## config.mk

```make
export PLATFORM = asap7
export DESIGN_NAME = regfile_seq_ctrl
export DESIGN_NICKNAME = d
export VERILOG_FILES = /design/src/rtl/regfile_seq_ctrl.sv
export SDC_FILE = /design/constraint.sdc
export NUM_CORES = 1
export LEC_CHECK = 0
export ABC_AREA = 1
export BUFFER_PORTS_ARGS = -buffer_cell BUFx4_ASAP7_75t_R
export CAP_MARGIN = 15
export CORE_UTILIZATION = 45
export CORNER = BC
export CTS_BUF_LIST = BUFx4_ASAP7_75t_R
export CTS_CLUSTER_SIZE = 24
export DETAILED_ROUTE_END_ITERATION = 8
export GPL_TIMING_DRIVEN = 1
export PLACE_DENSITY_LB_ADDON = 0.1
export SETUP_SLACK_MARGIN = 2.0
export SLEW_MARGIN = 20
export SYNTH_ARGS = -nofsm -noshare
export SYNTH_HDL_FRONTEND = slang
export SYNTH_SLANG_ARGS = --single-unit
```

## constraint.sdc

```tcl
# times in ps, capacitances in fF
create_clock -name clk -period 260 [get_ports clk]
set_input_delay 39 -clock clk [delete_from_list [all_inputs] [get_ports clk]]
set_output_delay 39 -clock clk [all_outputs]
set_load 0.5 [all_outputs]
```

## src/rtl/regfile_seq_ctrl.sv

```systemverilog
// regfile_seq_ctrl
//   Sequencer that owns the handshake between the decoder, the register
//   file and the ALU. It takes one decoded operation at a time. For LI it
//   issues an address latch with the immediate store. For ALU operations it
//   latches the addresses, pulses the ALU start, waits for the result and
//   strobes the write-back. It then waits for the register file acknowledge
//   and reports completion. Each wait is bounded by TIMEOUT cycles.
//
// Ports
//   clk, rst_n                 clock (rising edge), async active-low reset
//   req_valid/req_ready        decoder handshake; ready only while idle
//   req_op/rs1/rs2/rd/imm/alu_op  operation fields, captured on acceptance
//   rs_addr_valid, rs1_rs2_rd  address latch strobe and {rs1,rs2,rd}
//   rs_store, imme_data        immediate store enable and value
//   rd_wr_en                   ALU result write-back strobe
//   op_done                    register file acknowledge
//   alu_start, alu_op          ALU start pulse and function code
//   alu_done                   ALU result valid
//   busy                       controller is not idle
//   cmpl_valid/err/rd          completion pulse, abort flag, destination
//   err_timeout, err_clr       sticky timeout flag and its clear
//   instr_count                operations retired without error
module regfile_seq_ctrl #(
    parameter int unsigned TIMEOUT = 16,
    parameter int unsigned CNT_W   = 16
) (
    input  logic             clk,
    input  logic             rst_n,
    input  logic             req_valid,
    output logic             req_ready,
    input  logic [1:0]       req_op,
    input  logic [4:0]       req_rs1,
    input  logic [4:0]       req_rs2,
    input  logic [4:0]       req_rd,
    input  logic [31:0]      req_imm,
    input  logic [3:0]       req_alu_op,
    output logic             rs_addr_valid,
    output logic [14:0]      rs1_rs2_rd,
    output logic             rs_store,
    output logic [31:0]      imme_data,
    output logic             rd_wr_en,
    input  logic             op_done,
    output logic             alu_start,
    output logic [3:0]       alu_op,
    input  logic             alu_done,
    output logic             busy,
    output logic             cmpl_valid,
    output logic             cmpl_err,
    output logic [4:0]       cmpl_rd,
    output logic             err_timeout,
    input  logic             err_clr,
    output logic [CNT_W-1:0] instr_count
);

    localparam int unsigned TW = (TIMEOUT > 2) ? $clog2(TIMEOUT) : 1;

    typedef enum logic [2:0] {
        S_IDLE,
        S_ISSUE,
        S_ALU_START,
        S_ALU_WAIT,
        S_WB,
        S_WAIT_ACK,
        S_DONE
    } state_t;

    state_t state, state_nxt;

    logic [4:0]    h_rs1, h_rs2, h_rd;
    logic [31:0]   h_imm;
    logic [3:0]    h_alu_op;
    logic          h_li;
    logic          h_err;
    logic [TW-1:0] tmo_cnt;
    logic          tmo_hit;
    logic          tmo_last;

    assign tmo_last = (tmo_cnt == TW'(TIMEOUT - 1));

    always_comb begin
        state_nxt = state;
        tmo_hit   = 1'b0;
        case (state)
            S_IDLE: begin
                if (req_valid) state_nxt = req_op[1] ? S_DONE : S_ISSUE;
            end
            S_ISSUE:     state_nxt = h_li ? S_WAIT_ACK : S_ALU_START;
            S_ALU_START: state_nxt = S_ALU_WAIT;
            S_ALU_WAIT: begin
                if (alu_done) begin
                    state_nxt = S_WB;
                end else if (tmo_last) begin
                    state_nxt = S_DONE;
                    tmo_hit   = 1'b1;
                end
            end
            S_WB:        state_nxt = S_WAIT_ACK;
            S_WAIT_ACK: begin
                if (op_done) begin
                    state_nxt = S_DONE;
                end else if (tmo_last) begin
                    state_nxt = S_DONE;
                    tmo_hit   = 1'b1;
                end
            end
            S_DONE:      state_nxt = S_IDLE;
            default:     state_nxt = S_IDLE;
        endcase
    end

    always_ff @(posedge clk or negedge rst_n) begin
        if (!rst_n) begin
            state       <= S_IDLE;
            h_rs1       <= '0;
            h_rs2       <= '0;
            h_rd        <= '0;
            h_imm       <= '0;
            h_alu_op    <= '0;
            h_li        <= 1'b0;
            h_err       <= 1'b0;
            tmo_cnt     <= '0;
            err_timeout <= 1'b0;
            instr_count <= '0;
        end else begin
            state <= state_nxt;

            if (state == S_IDLE && req_valid) begin
                h_rs1    <= req_rs1;
                h_rs2    <= req_rs2;
                h_rd     <= req_rd;
                h_imm    <= req_imm;
                h_alu_op <= req_alu_op;
                h_li     <= req_op[0];
                h_err    <= req_op[1];
            end else if (tmo_hit) begin
                h_err <= 1'b1;
            end

            // Counter restarts on every entry into a wait state and only
            // advances while staying in it without an event.
            if ((state == S_ALU_WAIT || state == S_WAIT_ACK) && state_nxt == state)
                tmo_cnt <= tmo_cnt + TW'(1);
            else
                tmo_cnt <= '0;

            // A timeout in the same cycle as err_clr leaves the flag set.
            if (tmo_hit)
                err_timeout <= 1'b1;
            else if (err_clr)
                err_timeout <= 1'b0;

            if (state == S_DONE && !h_err)
                instr_count <= instr_count + CNT_W'(1);
        end
    end

    assign req_ready     = (state == S_IDLE);
    assign busy          = (state != S_IDLE);
    assign rs_addr_valid = (state == S_ISSUE);
    assign rs_store      = (state == S_ISSUE) && h_li;
    assign rs1_rs2_rd    = {h_rs1, h_rs2, h_rd};
    assign imme_data     = h_imm;
    assign alu_start     = (state == S_ALU_START);
    assign alu_op        = h_alu_op;
    assign rd_wr_en      = (state == S_WB);
    assign cmpl_valid    = (state == S_DONE);
    assign cmpl_err      = (state == S_DONE) && h_err;
    assign cmpl_rd       = h_rd;

endmodule
```

## asap7_excerpts/config.mk

```make
# From asap7/config.mk (excerpt)
# A value set with ?= is a default, which the design's own settings replace.
export DONT_USE_CELLS          = *x1p*_ASAP7* *xp*_ASAP7*
export DONT_USE_CELLS          += SDF* ICG*
export IO_PLACER_H             ?= M4
export IO_PLACER_V             ?= M5
export PLACE_DENSITY ?= 0.60
export MIN_ROUTING_LAYER       ?= M2
export MIN_CLK_ROUTING_LAYER   ?= M4
export MAX_ROUTING_LAYER       ?= M7
```

## asap7_excerpts/tech.lef

```lef
# From asap7/lef/asap7_tech_1x_201209.lef (excerpt)
LAYER M1
  TYPE ROUTING ;
  DIRECTION VERTICAL ;
  PITCH 0.036 ;
  WIDTH 0.018 ;
END M1
LAYER M2
  TYPE ROUTING ;
  DIRECTION HORIZONTAL ;
  WIDTH 0.018 ;
  PITCH 0.045 0.036 ;
END M2
LAYER M3
  TYPE ROUTING ;
  DIRECTION VERTICAL ;
  PITCH 0.036 ;
  WIDTH 0.018 ;
END M3
LAYER M4
  TYPE ROUTING ;
  DIRECTION HORIZONTAL ;
  PITCH 0.048 ;
  WIDTH 0.024 ;
END M4
LAYER M5
  TYPE ROUTING ;
  DIRECTION VERTICAL ;
  PITCH 0.048 ;
  WIDTH 0.024 ;
END M5
LAYER M6
  TYPE ROUTING ;
  DIRECTION HORIZONTAL ;
  PITCH 0.064 ;
  WIDTH 0.032 ;
END M6
LAYER M7
  TYPE ROUTING ;
  DIRECTION VERTICAL ;
  PITCH 0.064 ;
  WIDTH 0.032 ;
  TYPE ROUTING ;
  DIRECTION VERTICAL ;
END M7
# From asap7/lef/asap7sc7p5t_28_R_1x_220121a.lef (excerpt)
SITE asap7sc7p5t
  CLASS CORE ;
  SIZE 0.054 BY 0.270 ;
END asap7sc7p5t
```

## asap7_excerpts/setRC.tcl

```tcl
# From asap7/setRC.tcl (excerpt)
# kohm/um and fF/um, for estimates until the routed wires are extracted.
set_layer_rc -layer M2 -resistance 4.62311E-02 -capacitance 1.84542E-01
set_layer_rc -layer M3 -resistance 3.63251E-02 -capacitance 1.53955E-01
set_layer_rc -layer M4 -resistance 2.03083E-02 -capacitance 1.89434E-01
set_layer_rc -layer M5 -resistance 1.93005E-02 -capacitance 1.71593E-01
set_layer_rc -layer M6 -resistance 1.18619E-02 -capacitance 1.76146E-01
set_layer_rc -layer M7 -resistance 1.25311E-02 -capacitance 1.47030E-01
set_wire_rc -signal -resistance 3.23151E-02 -capacitance 1.73323E-01
set_wire_rc -clock -resistance 5.13971E-02 -capacitance 1.44549E-01
```

## asap7_excerpts/cells.lib

```liberty
/* Parts of the Liberty data used for synthesis and timing (excerpt, values as in the source).
   Cells: for some kinds of gate, the type with the most total area after synthesis of run 1. It
   also covers part of the worst setup path after layout of run 1. Some of that path's arcs have
   their delay table, with only the index points near the path's slews and loads. Further tables are
   examples, with their first few index points only. All files have the units and conditions of the
   first. Other cells, attributes and tables are omitted. */
/* asap7/lib/NLDM/asap7sc7p5t_AO_RVT_FF_nldm_211120.lib.gz */
library (asap7sc7p5t_AO_RVT_FF_nldm_211120) {
  delay_model : table_lookup;
  capacitive_load_unit (1,ff);
  leakage_power_unit : "1pW";
  time_unit : "1ps";
  voltage_unit : "1V";
  nom_temperature : 0;
  nom_voltage : 0.77;
  operating_conditions (PVT_0P77V_0C) {
    process : 1;
    temperature : 0;
    voltage : 0.77;
  }
  cell (AO21x1_ASAP7_75t_R) {
    area : 0.08748;
    leakage_power () {
      value : 82.0151;
    }
    pin (Y) {
      direction : output;
      function : "(A1 * A2) + (B)";
    }
    pin (A1) {
      direction : input;
      capacitance : 0.620008;
    }
    pin (A2) {
      direction : input;
      capacitance : 0.634173;
    }
    pin (B) {
      direction : input;
      capacitance : 0.634463;
    }
  }
}
/* asap7/lib/NLDM/asap7sc7p5t_INVBUF_RVT_FF_nldm_220122.lib.gz */
library (asap7sc7p5t_INVBUF_RVT_FF_nldm_211120) {
  lu_table_template (delay_template_7x7_x1) {
    variable_1 : input_net_transition;
    variable_2 : total_output_net_capacitance;
  }
  cell (BUFx8_ASAP7_75t_R) {
    area : 0.17496;
    pin (Y) {
      direction : output;
      function : "A";
      timing () {
        related_pin : "A";
        timing_sense : positive_unate;
        timing_type : combinational;
        cell_rise (delay_template_7x7_x1) {
          index_1 ("20, 40");
          index_2 ("11.52, 23.04, 46.08, 92.16");
          values ( \
            "24.6148, 29.2195, 37.5684, 53.6823", \
            "29.7274, 34.3806, 42.8544, 58.8361" \
          );
        }
      }
    }
    pin (A) {
      direction : input;
      capacitance : 0.938203;
    }
  }
  cell (INVx1_ASAP7_75t_R) {
    area : 0.04374;
    leakage_power () {
      value : 32.6162;
    }
    pin (Y) {
      direction : output;
      function : "!A";
      timing () {
        related_pin : "A";
        timing_sense : negative_unate;
        timing_type : combinational;
        cell_fall (delay_template_7x7_x1) {
          index_1 ("40, 80");
          index_2 ("0.72, 1.44");
          values ( \
            "9.35102, 13.0167", \
            "11.6061, 16.525" \
          );
        }
      }
    }
    pin (A) {
      direction : input;
      capacitance : 0.683716;
    }
  }
}
/* asap7/lib/NLDM/asap7sc7p5t_SIMPLE_RVT_FF_nldm_211120.lib.gz */
library (asap7sc7p5t_SIMPLE_RVT_FF_nldm_250407) {
  lu_table_template (delay_template_7x7) {
    variable_1 : input_net_transition;
    variable_2 : total_output_net_capacitance;
  }
  power_lut_template (power_template_7x7) {
    variable_1 : input_transition_time;
    variable_2 : total_output_net_capacitance;
  }
  cell (AND3x1_ASAP7_75t_R) {
    area : 0.08748;
    cell_leakage_power : 64.4823;
    leakage_power () {
      value : 64.4823;
    }
    pin (Y) {
      direction : output;
      function : "(A * B * C)";
      timing () {
        related_pin : "B";
        timing_sense : positive_unate;
        timing_type : combinational;
        cell_rise (delay_template_7x7) {
          index_1 ("20, 40");
          index_2 ("2.88, 5.76, 11.52");
          values ( \
            "26.653, 34.652, 49.9277", \
            "29.5257, 37.6974, 53.023" \
          );
        }
      }
      internal_power () {
        related_pin : "C";
        rise_power (power_template_7x7) {
          index_1 ("5, 10, 20");
          index_2 ("0.72, 1.44, 2.88");
          values ( \
            "0.362125, 0.371959, 0.383826", \
            "0.351447, 0.361175, 0.373079", \
            "0.34154, 0.347904, 0.358508" \
          );
        }
      }
    }
    pin (A) {
      direction : input;
      capacitance : 0.653322;
    }
    pin (B) {
      direction : input;
      capacitance : 0.612447;
    }
    pin (C) {
      direction : input;
      capacitance : 0.645417;
    }
  }
  cell (NOR2x1_ASAP7_75t_R) {
    area : 0.08748;
    cell_leakage_power : 45.8729;
    leakage_power () {
      value : 45.8729;
    }
    pin (Y) {
      direction : output;
      function : "(!A * !B)";
    }
    pin (A) {
      direction : input;
      capacitance : 1.08944;
    }
    pin (B) {
      direction : input;
      capacitance : 1.10419;
    }
  }
}
/* asap7/lib/NLDM/asap7sc7p5t_SEQ_RVT_FF_nldm_220123.lib */
library (asap7sc7p5t_SEQ_RVT_FF_nldm_220123) {
  lu_table_template (delay_template_7x7) {
    variable_1 : input_net_transition;
    variable_2 : total_output_net_capacitance;
  }
  power_lut_template (passive_power_template_7x1) {
    variable_1 : input_transition_time;
  }
  cell (DFFASRHQNx1_ASAP7_75t_R) {
    area : 0.37908;
    leakage_power () {
      value : 190.671;
    }
    pin (QN) {
      direction : output;
      function : "IQN";
      timing () {
        related_pin : "CLK";
        timing_sense : non_unate;
        timing_type : rising_edge;
        cell_rise (delay_template_7x7) {
          index_1 ("5, 10, 20, 40");
          index_2 ("2.88, 5.76");
          values ( \
            "46.3054, 55.9834", \
            "47.8334, 57.5094", \
            "50.5411, 60.2201", \
            "54.4694, 64.1477" \
          );
        }
      }
    }
    pin (CLK) {
      direction : input;
      capacitance : 0.503152;
      internal_power () {
        when : "(!D * !RESETN * !SETN * !QN)";
        rise_power (passive_power_template_7x1) {
          index_1 ("5, 10");
          values ( \
            "0.3345, 0.32966" \
          );
        }
      }
    }
    pin (D) {
      direction : input;
      capacitance : 0.623429;
    }
    pin (RESETN) {
      direction : input;
      capacitance : 0.802909;
    }
    pin (SETN) {
      direction : input;
      capacitance : 1.16446;
    }
    ff (IQN,IQNN) {
      clear : "!SETN";
      clocked_on : "CLK";
      next_state : "!D";
      preset : "!RESETN";
    }
  }
}
```

-- Cells and area after synthesis of run 1, for the excerpt's cell types
- instances and area (cell ; number ; area of all instances (um2)):
    DFFASRHQNx1 ; 77 ; 29.189
    AND3x1 ; 60 ; 5.249
    AO21x1 ; 59 ; 5.161
    INVx1 ; 79 ; 3.455
    NOR2x1 ; 29 ; 2.537
    other types (24) ; 98 ; 11.343
    total ; 402 ; 56.935

-- Cell delays on the worst setup path of the routed design of run 1
Extracted parasitics: loads include the wires, and delays are computed at the effective capacitance, not at the whole load.
- path type: register -> output
- clock arrival at the launching flip-flop: 47.5 ps
- arc by arc (cell ; pins ; edge in and out ; wire delay to the input (ps) ; slew at the input (ps) ; load (fF) ; cell delay (ps)):
    DFFASRHQNx1 ; CLK to QN ; rise to rise ; 0.0 ; 18.8 ; 3.14 ; 51.0
    AND3x1 ; B to Y ; rise to rise ; 0.2 ; 29.2 ; 3.32 ; 29.2
    BUFx8 ; A to Y ; rise to rise ; 0.1 ; 24.7 ; 44.23 ; 31.7
    INVx1 ; A to Y ; rise to fall ; 19.3 ; 72.8 ; 0.59 ; 10.4
    BUFx4 ; A to Y ; fall to fall ; 0.0 ; 14.7 ; 0.62 ; 20.0
- arrival: 209.5 ps
- data required time: 221.0 ps
- slack: 11.5 ps

==> summary.md, run 1 <==
The run finished with clean final reports. Switching power share of the total: 0.335. The compound-gate portion of the synthesized area was 0.116; the number of violations reported at the end of detailed-routing iteration 0 was 155.

The H-tree generated during clock tree synthesis spans 3 levels. The share of power burned in registers is 0.360, and the area growth from synthesis to layout is 34.4%. The number of CTS-inserted buffers was 9; the max-capacitance violation count was 0. By count the netlist is led by INVx1_ASAP7_75t_R (79), DFFASRHQNx1_ASAP7_75t_R (77), AND3x1_ASAP7_75t_R (60).

The setup check on the worst reg-to-reg path leaves a slack of 61 ps. The final cell utilization of the core was 0.618; the maximum fanout count along the critical path was 54. The run gives 0.135 as the clock power share. 0 antenna diodes ended up in the layout. The switching power summed over all nets came out at 0.637 mW. The tools report the worst flop-to-flop path startpoint as state[2]$_DFF_PN0_. The run gives 0.536 as the routability congestion estimate.

For the final routed database, the setup TNS stands at 0 ps. The most common cell in the synthesized netlist is INVx1_ASAP7_75t_R. Count of pins over their slew limit: 0. The total overflow left after global routing is 0.

For the count of endpoints failing hold in the final timing report, the log shows 0. During placement, the flow inserted port buffers numbering 139. No sink is reached through more buffers than the 2 on the longest clock path. The logs give 0.460 for the effective utilization at floorplan and 124 sq um for the core box area. Post-DP HPWL: 879 um.

The peak supply drop is 13200 uV. The ratio of cells with drive above 1 in the final layout came out at 0.319. The run gives 1.27 mW as the cell internal power dissipation.

Ranked by total cell area, the synthesized netlist is headed by DFFASRHQNx1_ASAP7_75t_R (51%), AND3x1_ASAP7_75t_R (9.2%), AO21x1_ASAP7_75t_R (9.1%). The synthesized area per cell was 0.142 sq um. The post-route fraction of the period consumed by the critical path is 0.956, and the yosys synthesis warning count is 1. The data arrival time of the critical path was 209 ps; the M4 demand-to-capacity share in global routing was 0.0400. The tools report the unique cell type count in the Yosys netlist as 29. In this run the cell area of the synthesized design comes to 56.9 sq um. The async set-reset flop share out of synthesis is 1.00.

The run gives 2 as the number of search-and-repair iterations in the first detailed-routing pass. The run gives 0.505 as the share of power burned in combinational logic. Clock tree synthesis selected as its root buffer the cell BUFx4_ASAP7_75t_R.

Setup repair after global routing left no endpoint under its margin. The floorplan step set the die height to 13.2 um. Summed over all layers, the routed wires come to 1220 um. The M3 track utilization from global routing is 0.154, and the minimum hold slack is 2.53 ps. For the overall fraction of global-route tracks in use, the log shows 0.0865. DFFASRHQNx1_ASAP7_75t_R takes more of the synthesized area than any other cell.

Dividing total power by cell area gives a power density of 24900 nW/um^2. In the routed design, unresolved DRC markers number 0. The fill cell total of the finished layout is 715. After synthesis, the largest family of logic cells by area is simple AND/OR/NAND/NOR gates.

The simple-gate portion of the synthesized area is 0.228. For the worst setup path, the data required time is 221 ps. The first-pass GRT wire length was 1940 um; the cell row count was 41. In the synthesized netlist the dominant register cell turns out to be DFFASRHQNx1_ASAP7_75t_R.

Dividing the detail-routed wire length by the instance count gives 1.75 um. TritonCTS built the clock tree. The total I/O pin count is 140, and the worst-margin pin slew is 186 ps. M2 is the most crowded layer. Clock skew: 3.49 ps.

The top-area cell type share of the netlist area was 0.513; the post-synthesis sequential area ratio was 0.513. The run gives 78 as the largest net degree at the start of global routing. The worst setup path is of the reg -> out kind.

The via count of the first global-routing pass is 4023, and the final-report setup violation count is 0. The worst setup path is launched from a register. The floorplan step set the die width to 13.2 um. The total via count in the routed design was 4241.

Synthesis inferred 77 register bits. For the M2 track utilization from global routing, the log shows 0.195. For the static leakage power, the log shows 36.7 nW. Via density per instance: 6.09. In this run the critical register-to-register path is captured at instr_count[2]$_DFFE_PN0P_.

The normalized max-slew margin was 0.420. The area share of fa/ha/maj cells after synthesis is 0, and the clock period minus final worst setup slack is 248 ps. The count of nets left with antenna violations once routing finished came out at 0. The run gives 4020 MHz as the fmax. The sequential cell area in the final layout is 29.2 sq um.

The number of cells on the worst reg-to-reg path is 6. The min-delay analysis places its worst path in the category in -> async. The latest clock arrival within the worst-skew pair is 48 ps. The die covers 176 sq um. The clock-pin transition on the worst setup and hold timing paths is 19 ps. In the final layout, the multi-input gates occupy 21.5 sq um. The design draws 1.90 mW. The sink count of the clock tree was 77. The post-synthesis xor/xnor area fraction works out to 0.0338. STA classifies the critical path endpoint as an output pin. After technology mapping, the gate count stands at 402. Net count reported at finish: 669.
routing by layer:
metal,wire length [um],part of all wire
M2,458,0.38
M3,550,0.45
M7,0,0
M5,74,0.061
M6,0,0
M4,132,0.11
power by group through the flow:
stage | combinational (mW) | sequential (mW) | clock, mW
2_1_floorplan | 0.601 | 0.689 | 0
3_3_place_gp | 0.936 | 0.701 | 0
3_5_place_dp | 0.941 | 0.703 | 0
4_1_cts | 0.945 | 0.694 | 0.261
5_1_grt | 1.01 | 0.693 | 0.276
6_report | 0.960 | 0.685 | 0.257
critical path, cell delays in order (launching register included):
cell and delay [ps]:
DFFASRHQNx1_ASAP7_75t_R 51, AND3x1_ASAP7_75t_R 29, BUFx8_ASAP7_75t_R 32, INVx1_ASAP7_75t_R 10, BUFx4_ASAP7_75t_R 20
per-stage QoR:
stage | cell area, sq um | instances | worst slack, ps
final | 76.5 | 696 | 11.5
after global placement | 74.8 | 677 | 63.5
after CTS | 76.2 | 693 | 9.04
after floorplan | 60.3 | 478 | 81.8
after detailed placement | 74.8 | 677 | 63.5
after global routing | 76.5 | 696 | 12.3
kinds of logic after synthesis:
logic type	Yosys count
and+or+nand+nor	133
buffers and inverters	108
DFF	77
AOI/OAI and AO/OA	71
xor gates and xnor gates	12
other	1
flip-flops by register name, summed over array words and instances, names as in the netlist:
signal	flops
alu_op	4
cmpl_rd	5
err_timeout	1
h_err	1
h_li	1
h_rs1	5
h_rs2	5
imme_data	32
instr_count	16
state	3
tmo_cnt	4
how the worst max path moves through the flow:
stage | depth (start not counted) | slack, ps | startpoint | endpoint
2_1_floorplan | 6 | 82 | state[2]$_DFF_PN0_ | instr_count[2]$_DFFE_PN0P_
3_3_place_gp | 4 | 63 | state[0]$_DFF_PN0_ | busy
3_5_place_dp | 4 | 64 | state[0]$_DFF_PN0_ | busy
4_1_cts | 4 | 9 | state[0]$_DFF_PN0_ | busy
5_1_grt | 4 | 12 | state[2]$_DFF_PN0_ | busy
6_report | 4 | 12 | state[2]$_DFF_PN0_ | busy
cells in the final DEF (no fill, tap or decap), types with 3 or more instances in the layout:
cell type	netlist	final
NAND2x1_ASAP7_75t_R	16	16
NOR2x1_ASAP7_75t_R	29	29
OAI21x1_ASAP7_75t_R	3	3
INVx2_ASAP7_75t_R	2	6
BUFx3_ASAP7_75t_R	3	5
BUFx4_ASAP7_75t_R	0	149
NOR3x1_ASAP7_75t_R	4	4
AND2x2_ASAP7_75t_R	8	8
AOI21x1_ASAP7_75t_R	6	6
AO21x1_ASAP7_75t_R	59	59
NAND2x2_ASAP7_75t_R	5	5
NOR2x2_ASAP7_75t_R	3	3
INVx1_ASAP7_75t_R	79	79
XOR2x2_ASAP7_75t_R	11	11
TIEHIx1_ASAP7_75t_R	1	77
DFFASRHQNx1_ASAP7_75t_R	77	77
AND3x1_ASAP7_75t_R	60	60
layout make-up:
class	count	area share
well taps	82	0.0313
repair buffers	147	0.196
tie cells	77	0.0440
clock buffers	11	0.0147
multi-input cells	216	0.281
flip-flops and latches	77	0.381
clock inverters	4	0.00305
inverters	82	0.0476
timing repair:
action / CTS / global route
gates resized for setup: 0 / 2
setup buffers: 0 / 3
hold buffers: 1 / 0
hold endpoints to repair: 1 / 0
setup endpoints to repair: 0 / 2
(Power assumes the default switching activity.)
==> run 2: changes to the inputs <==
--- a/config.mk
+++ b/config.mk
@@ -6,8 +6,9 @@
 export NUM_CORES = 1
 export LEC_CHECK = 0
 export ABC_AREA = 1
-export BUFFER_PORTS_ARGS = -buffer_cell BUFx4_ASAP7_75t_R
+export BUFFER_PORTS_ARGS = -buffer_cell BUFx2_ASAP7_75t_R
 export CAP_MARGIN = 15
+export CORE_MARGIN = 2
 export CORE_UTILIZATION = 45
 export CORNER = BC
 export CTS_BUF_LIST = BUFx4_ASAP7_75t_R
==> constraint.sdc (replaced) <==
# times in ps, capacitances in fF
create_clock -name clk -period 260 [get_ports clk]
set_input_delay 26 -clock clk [delete_from_list [all_inputs] [get_ports clk]]
set_output_delay 26 -clock clk [all_outputs]
set_load 0.5 [all_outputs]
==> run 2 against run 1 <==
Effect of this change: via count increased by 5.2%; setup slack worse by 2.5 ps; critical endpoint unchanged; clock skew decreased by 0.48 ps; cell count is 7.5% higher; sequential share of layout area up 0.15 points; first-iteration DRC count decreased by 5.8%; sequential cell count unchanged; combinational power down 12%; die area up 32%; clock-buffer cell count decreased by 1.
==> summary.md, run 2 (synthesis gave the netlist of run 1 again) <==
The flow ran to the end, and the final reports show no timing, DRC or antenna violations. The min-delay analysis places its worst path in the category in -> async. Between clock sinks in the finished design, the worst skew comes to 3.00 ps. For this run, design rule violations remaining after detail routing come to 0. The run gives 0 as the count of pins over their slew limit. Traced cell by cell, the critical path runs through AND3x1, BUFx4f, INVx1, BUFx2. Once placement finished, the instance area stood at 70.9 sq um. The aggregate negative setup slack is 0 ps. Entering global routing, the biggest net connects 55 pins. Leading cell type in the layout, fill and taps excluded: BUFx2_ASAP7_75t_R.

The worst-case IR drop observed on VDD is 13100 uV. Counting the buffers created by CTS gives 9. The run gives 0 as the overflow left after global routing.

140 I/O pins were placed. For the latest clock arrival within the worst-skew pair, the log shows 47 ps. The start-to-end type of the worst setup path is reg -> out. The final layout contains routed wiring with a total length of 1370 um. The via density per instance is 5.96. In this run the remaining antenna-violating nets after routing total 0. The die covers 233 sq um. The first detailed-routing pass took 3 iterations. The tools report the net count reported at finish as 723. The clock passes through at most 2 buffers.

Setup repair after global routing left no endpoint under its margin. The area growth from synthesis to layout is 33.9%. The delay of the slowest critical-path stage works out to 63 ps. At the worst endpoint, the required time is 234 ps. In this run the post-CTS setup repair buffer count came out at 0. TritonCTS built the clock tree. For this design, the sink count on the clock tree is 77. The sum of buffers and inverters on the critical path was 3.

The via count of the first global-routing pass was 4097; the total power per unit cell area was 23300 nW/um^2. The register with the most flip-flops in the layout has 32 of them. The run gives 1010 um as the post-DP HPWL.

For this block, wires on M2 add up to 484 um. The static leakage power is 34.6 nW, and the horizontal die dimension is 15.2 um. The cell at the root of the clock tree is BUFx4_ASAP7_75t_R. During placement, the flow inserted port buffers numbering 139. For the cell row count, the log shows 41. Along the worst path, the maximum fanout reaches 54. The max-capacitance violation count was 0.

0 antenna diodes ended up in the layout. The dominant delay contributor by cell family on the critical path is buffers and inverters. In the layout the commonest cells are BUFx2_ASAP7_75t_R (195), INVx1_ASAP7_75t_R (79), DFFASRHQNx1_ASAP7_75t_R (77), TIEHIx1_ASAP7_75t_R (77), AND3x1_ASAP7_75t_R (60).

The ratio of cells with drive above 1 in the final layout works out to 0.372. For the final non-filler cell area, the log shows 76.2 sq um. The total via count in the routed design came out at 4460.

The tools report the effective utilization at floorplan as 0.460. The tools report the number of violations reported at the end of detailed-routing iteration 0 as 146. The normalized max-slew margin was 0.620. Data arrives at the worst endpoint at 225 ps. STA classifies the critical path startpoint as a register. After clock tree synthesis, the clock-pin slew on the worst setup and hold paths is 17 ps. On the final layout, the worst hold slack is 2.17 ps. The floorplan step defined a core boundary enclosing 124 sq um. The logs give 0 for the count of endpoints failing hold in the final timing report and 3980 MHz for the fmax.

The routed design uses 625 um of M3 wire. Setup violations remaining at the end of the flow were counted as 0. STA classifies the critical path endpoint as an output pin. The routed length per instance was 1.84 um.

In this run the vertical extent of the chip is 15.2 um. The congestion estimate from routability-driven global placement came to 0.559. Including well taps, the total number of placed cells is 679. At the pin with the least slew margin, the transition time is 122 ps. The highest-delay cell along the critical path was DFFASRHQNx1_ASAP7_75t_R. The tools report the final cell utilization of the core as 0.616. Overall fraction of global-route tracks in use: 0.0714.

The first global-routing pass estimated 2120 um of wire. The H-tree generated during clock tree synthesis spans 3 levels. The smallest clock period supported by the final layout is computed as 251 ps.

For this run, the number of standard cells in the final layout without fillers is 748. The post-route fraction of the period consumed by the critical path was 0.965; the total M4 wirelength after detailed routing was 177 um.
## run 2: metrics by stage
step / power (mW) / setup WS, ps
after global routing: 1.85 / 2.51
after global placement: 1.52 / 56.0
after CTS: 1.79 / 2.59
after floorplan: 1.29 / 81.8
after detailed placement: 1.53 / 53.6
final: 1.77 / 9.05
## run 2: cell type report
cell class | instances | area (sq um)
Clock inverter | 3 | 0.190
Tie cell | 77 | 3.37
Clock buffer | 10 | 1.02
Sequential cell | 77 | 29.2
Multi-Input combinational cell | 216 | 21.5
Inverter | 82 | 3.65
Tap cell | 82 | 2.39
Fill cell | 674 | 47.5
Timing Repair Buffer | 201 | 14.9
## run 2: where the power goes
part           total, mW  switching (mW)  internal, mW
Clock              0.241           0.145        0.0962
Sequential         0.692          0.0736         0.619
Combinational      0.841           0.424         0.417
Total               1.77           0.642          1.13
## run 2: routing by layer
metal  GRT usage  share of wire  vias to the layer above
M4        0.0383           0.13                       81
M3         0.137           0.45                      299
M6             0              0                        0
M1             -              -                     1690
M5        0.0325          0.063                        0
M7             0              0                        -
M2         0.145           0.35                     2390
## run 2: path summary, 6_finish.rpt
path | slack [ps] | startpoint | depth (start not counted) | to
min in group clk | 5 | op_done | 4 | state[1]$_DFF_PN0_
hold reg to reg | 39 | err_timeout$_DFFE_PN0P_ | 1 | err_timeout$_DFFE_PN0P_
setup / recovery | 9 | state[0]$_DFF_PN0_ | 4 | busy
max in group asynchronous | 171 | rst_n | 3 | h_rs2[3]$_DFFE_PN0P_
hold / removal | 2 | rst_n | 2 | imme_data[6]$_DFFE_PN0P_
setup reg to reg | 55 | state[0]$_DFF_PN0_ | 4 | imme_data[17]$_DFFE_PN0P_
## run 2: repair_timing
item	in CTS	in global routing
hold buffers	56	0
setup endpoints to repair	0	2
resized for setup	0	2
endpoints found under the hold margin	85	0
==> run 3: changes to the inputs <==
--- a/config.mk
+++ b/config.mk
@@ -5,7 +5,6 @@
 export SDC_FILE = /design/constraint.sdc
 export NUM_CORES = 1
 export LEC_CHECK = 0
-export ABC_AREA = 1
 export BUFFER_PORTS_ARGS = -buffer_cell BUFx2_ASAP7_75t_R
 export CAP_MARGIN = 15
 export CORE_MARGIN = 2
==> run 3 against run 2 <==
Effect of this change: the run now ends with negative hold slack unresolved; critical path depth unchanged; power about the same; via count down 4.1%; global-route usage about the same; first-iteration DRC count down 40%; register-to-register slack worse by 14 ps; non-clock buffer count unchanged; sequential cell count unchanged; combinational power down 2.6%; setup slack better by 10 ps; final area down 5.4%; largest cell class unchanged; highest routed layer unchanged.
==> summary.md, run 3 <==
After detailed routing, the average wire length per cell comes to 1.84 um. Among cell families on the critical path, the largest total delay comes from buffers and inverters. Worst reg-to-reg setup slack: 40 ps.

From left edge to right edge, the die measures 14.8 um. TritonCTS built the clock tree. Setup slack closes at 19.3 ps. The flop and latch count out of synthesis was 77; the latest clock arrival within the worst-skew pair was 46 ps. The number of antenna diodes in the final layout is 0.

Walking the worst path, the cells encountered are AND3x1, BUFx3, INVx1, BUFx2. The run gives 0.462 as the normalized max-slew margin. Prior to clock tree synthesis, the placed netlist has a worst setup slack of 42.1 ps. The flow ran to the end, but the final reports show violations.

The first global-routing pass estimated 2020 um of wire. The routed design has 1300 um of wire. In this run the worst path has a maximum fanout of 43. The worst-margin pin slew was 172 ps.

Worst flop-to-flop path startpoint: instr_count[2]$_DFFE_PN0P_. Overall fraction of global-route tracks in use: 0.0718. The clock-pin transition on the worst setup and hold timing paths was 17 ps.

Counting every instance in the synthesized netlist gives 364. Yosys instantiated no cell more often than INVx1_ASAP7_75t_R. Subtracting the final worst setup slack from the clock period gives 241 ps.

For the via count of the first global-routing pass, the log shows 3951. In this run the critical register-to-register path is captured at instr_count[6]$_DFFE_PN0P_. The post-synthesis sequential area ratio was 0.557; the largest net degree at the start of global routing was 78. The tree is rooted in a BUFx4_ASAP7_75t_R. The count of pins over their slew limit is 0, and the post-route fraction of the period consumed by the critical path is 0.926. After synthesis, the largest family of logic cells by area is simple AND/OR/NAND/NOR gates.

The detailed router put a total of 435 um of wire on M2. After floorplanning, the core was divided into 39 placement rows. The run gives 113 sq um as the core box area. In this run the power density over the cells is 24600 nW/um^2.

Setup repair after global routing left no endpoint under its margin. The start-to-end type of the worst setup path is reg -> out. The run gives 2 as the count of endpoints failing hold in the final timing report.

The first detailed-routing pass ran for 3 iterations. Detailed routing inserted a total of 4277 vias. The yosys synthesis warning count was 1; the unique cell type count in the Yosys netlist was 30. The library cells used most frequently in the layout, excluding fill and tap cells, are BUFx2_ASAP7_75t_R (193), INVx1_ASAP7_75t_R (78), DFFASRHQNx1_ASAP7_75t_R (77), TIEHIx1_ASAP7_75t_R (77), AND3x1_ASAP7_75t_R (59). The total chip power came out at 1.77 mW. On the critical path, the stage with the largest delay is an instance of DFFASRHQNx1_ASAP7_75t_R. Sort of element at the start of the critical path: a register. For this design, the sink count on the clock tree is 77. The detailed router finished its first iteration with 87 violations. The tools report the number of CTS-inserted buffers as 9. The final reports fail on negative hold slack. The register with the most flip-flops in the layout has 32 of them.

The M3 track utilization from global routing is 0.134, and the post-DP HPWL is 972 um. The die covers 219 sq um. The clock arrives with 2.68 ps of skew. The top-area cell type share of the netlist area works out to 0.557.

The floorplan step set the die height to 14.8 um. Together, buffers and inverters on the worst path number 3. The largest single stage delay on the critical path is 65 ps. The largest total area in the synthesized netlist belongs to DFFASRHQNx1_ASAP7_75t_R. No sink is reached through more buffers than the 2 on the longest clock path. The data arrival time of the critical path came out at 215 ps.

Pin placement for this block handled 140 I/O pins. Measured in cells, the most critical reg-to-reg path has a length of 4. The aggregate negative setup slack came out at 0 ps. The logs give 0.549 for the routability congestion estimate and 172 um for the total M4 wirelength after detailed routing. The synthesized area per cell was 0.144 sq um; the data required time at the worst endpoint was 234 ps.

The simple-gate portion of the synthesized area works out to 0.175. For the M2 track utilization from global routing, the log shows 0.143. The ratio of cells with drive above 1 in the final layout works out to 0.394. For this run, the leading register cell type out of synthesis is DFFASRHQNx1_ASAP7_75t_R. The area growth from synthesis to layout works out to 37.6%.

The logs give 4160 MHz for the fmax and 0 for the overflow left after global routing. The detail route stage leaves a number of antenna-violating nets equal to 0. The async set-reset flop share out of synthesis is 1.00.

The tool flagged a number of max-cap violations equal to 0. The library cell used most frequently in the layout, excluding fill and tap cells, is BUFx2_ASAP7_75t_R. At the end of the flow, the number of nets in the layout was 683.

The via density per instance is 6.05, and the minimum hold slack is -4.09 ps. For this design the static power due to leakage is 33.1 nW. The layout has 611 filler cells. The commonest cells after synthesis are INVx1_ASAP7_75t_R (78), DFFASRHQNx1_ASAP7_75t_R (77), AND3x1_ASAP7_75t_R (59).

For the DRC violations left, the log shows 0. The compound-gate portion of the synthesized area was 0.120; the M3 layer wire length in the routed design was 596 um. The post-synthesis xor/xnor area fraction works out to 0.0409.

Port buffering added 139 buffers. The final-report setup violation count is 0. The mapped netlist covers 52.4 sq um.

For the M4 demand-to-capacity share in global routing, the log shows 0.0431. M2 is the most crowded layer. STA classifies the critical path endpoint as an output pin.

The path type of the worst min-delay path is in -> async. The area share of fa/ha/maj cells after synthesis works out to 0. The clock tree synthesis step divided the H-tree into 3 levels. Yosys attributes the largest share of cell area to DFFASRHQNx1_ASAP7_75t_R (56%), AND3x1_ASAP7_75t_R (9.8%), AO21x1_ASAP7_75t_R (9.0%). The run gives 0.466 as the effective utilization at floorplan. The tools report the peak supply drop as 10000 uV.
==> run 3: per-stage QoR <==
step | util | area (sq um) | cells
6_report | 0.641 | 72.1 | 707
5_1_grt | 0.641 | 72.1 | 707
4_1_cts | 0.639 | 72.0 | 705
3_5_place_dp | 0.593 | 66.8 | 637
3_3_place_gp | 0.593 | 66.8 | 637
2_1_floorplan | - | 55.8 | 440
==> run 3: repair_timing <==
action / CTS / global route
endpoints found under the hold margin: 53 / 2
gates resized for setup: 0 / 0
hold buffers: 52 / 2
setup buffers: 0 / 0
==> run 3: power by group <==
part | internal [mW] | switching (mW)
sequential | 0.625 | 0.0744
combinational | 0.429 | 0.390
clock | 0.101 | 0.155
==> run 3: logic make-up (layout without fill, tap and decap cells) <==
| logic type | count (synthesis) | after routing |
|---|---|---|
| xor gates and xnor gates | 13 | 13 |
| and+or+nand+nor | 99 | 99 |
| AOI/OAI and AO/OA | 67 | 67 |
| buffers and inverters | 107 | 296 |
| other | 1 | 77 |
| DFF | 77 | 77 |
==> run 3: worst max path at each step <==
| stage | from | cells after the start | endpoint | slack, ps |
|---|---|---|---|---|
| after floorplan | instr_count[2]$_DFFE_PN0P_ | 5 | instr_count[10]$_DFFE_PN0P_ | 67 |
| after global placement | instr_count[2]$_DFFE_PN0P_ | 4 | instr_count[6]$_DFFE_PN0P_ | 43 |
| after detailed placement | instr_count[2]$_DFFE_PN0P_ | 4 | instr_count[6]$_DFFE_PN0P_ | 42 |
| after CTS | state[2]$_DFF_PN0_ | 4 | busy | 17 |
| after global routing | state[1]$_DFF_PN0_ | 4 | busy | 9 |
| final | state[2]$_DFF_PN0_ | 4 | busy | 19 |
==> run 3: layout make-up <==
cell class | count | area [sq um] | area share
multi-input cells | 179 | 17.6 | 0.244
well taps | 78 | 2.27 | 0.0315
inverters | 79 | 3.47 | 0.0481
repair buffers | 201 | 14.8 | 0.206
flip-flops and latches | 77 | 29.2 | 0.405
tie cells | 77 | 3.37 | 0.0467
clock buffers | 10 | 1.02 | 0.0141
clock inverters | 6 | 0.379 | 0.00525
==> run 3: routing by layer <==
layer | up-vias | share of wire
M2 | 2251 | 0.33
M6 | 0 | 0
M7 | - | 0
M4 | 97 | 0.13
M5 | 0 | 0.075
M1 | 1598 | -
M3 | 331 | 0.46
==> run 3: worst register-to-register path: stages (launching register included) <==
cell and delay, ps:
DFFASRHQNx1_ASAP7_75t_R 53, OR4x1_ASAP7_75t_R 30, OR5x1_ASAP7_75t_R 62, OR3x4_ASAP7_75t_R 43, XNOR2x2_ASAP7_75t_R 21
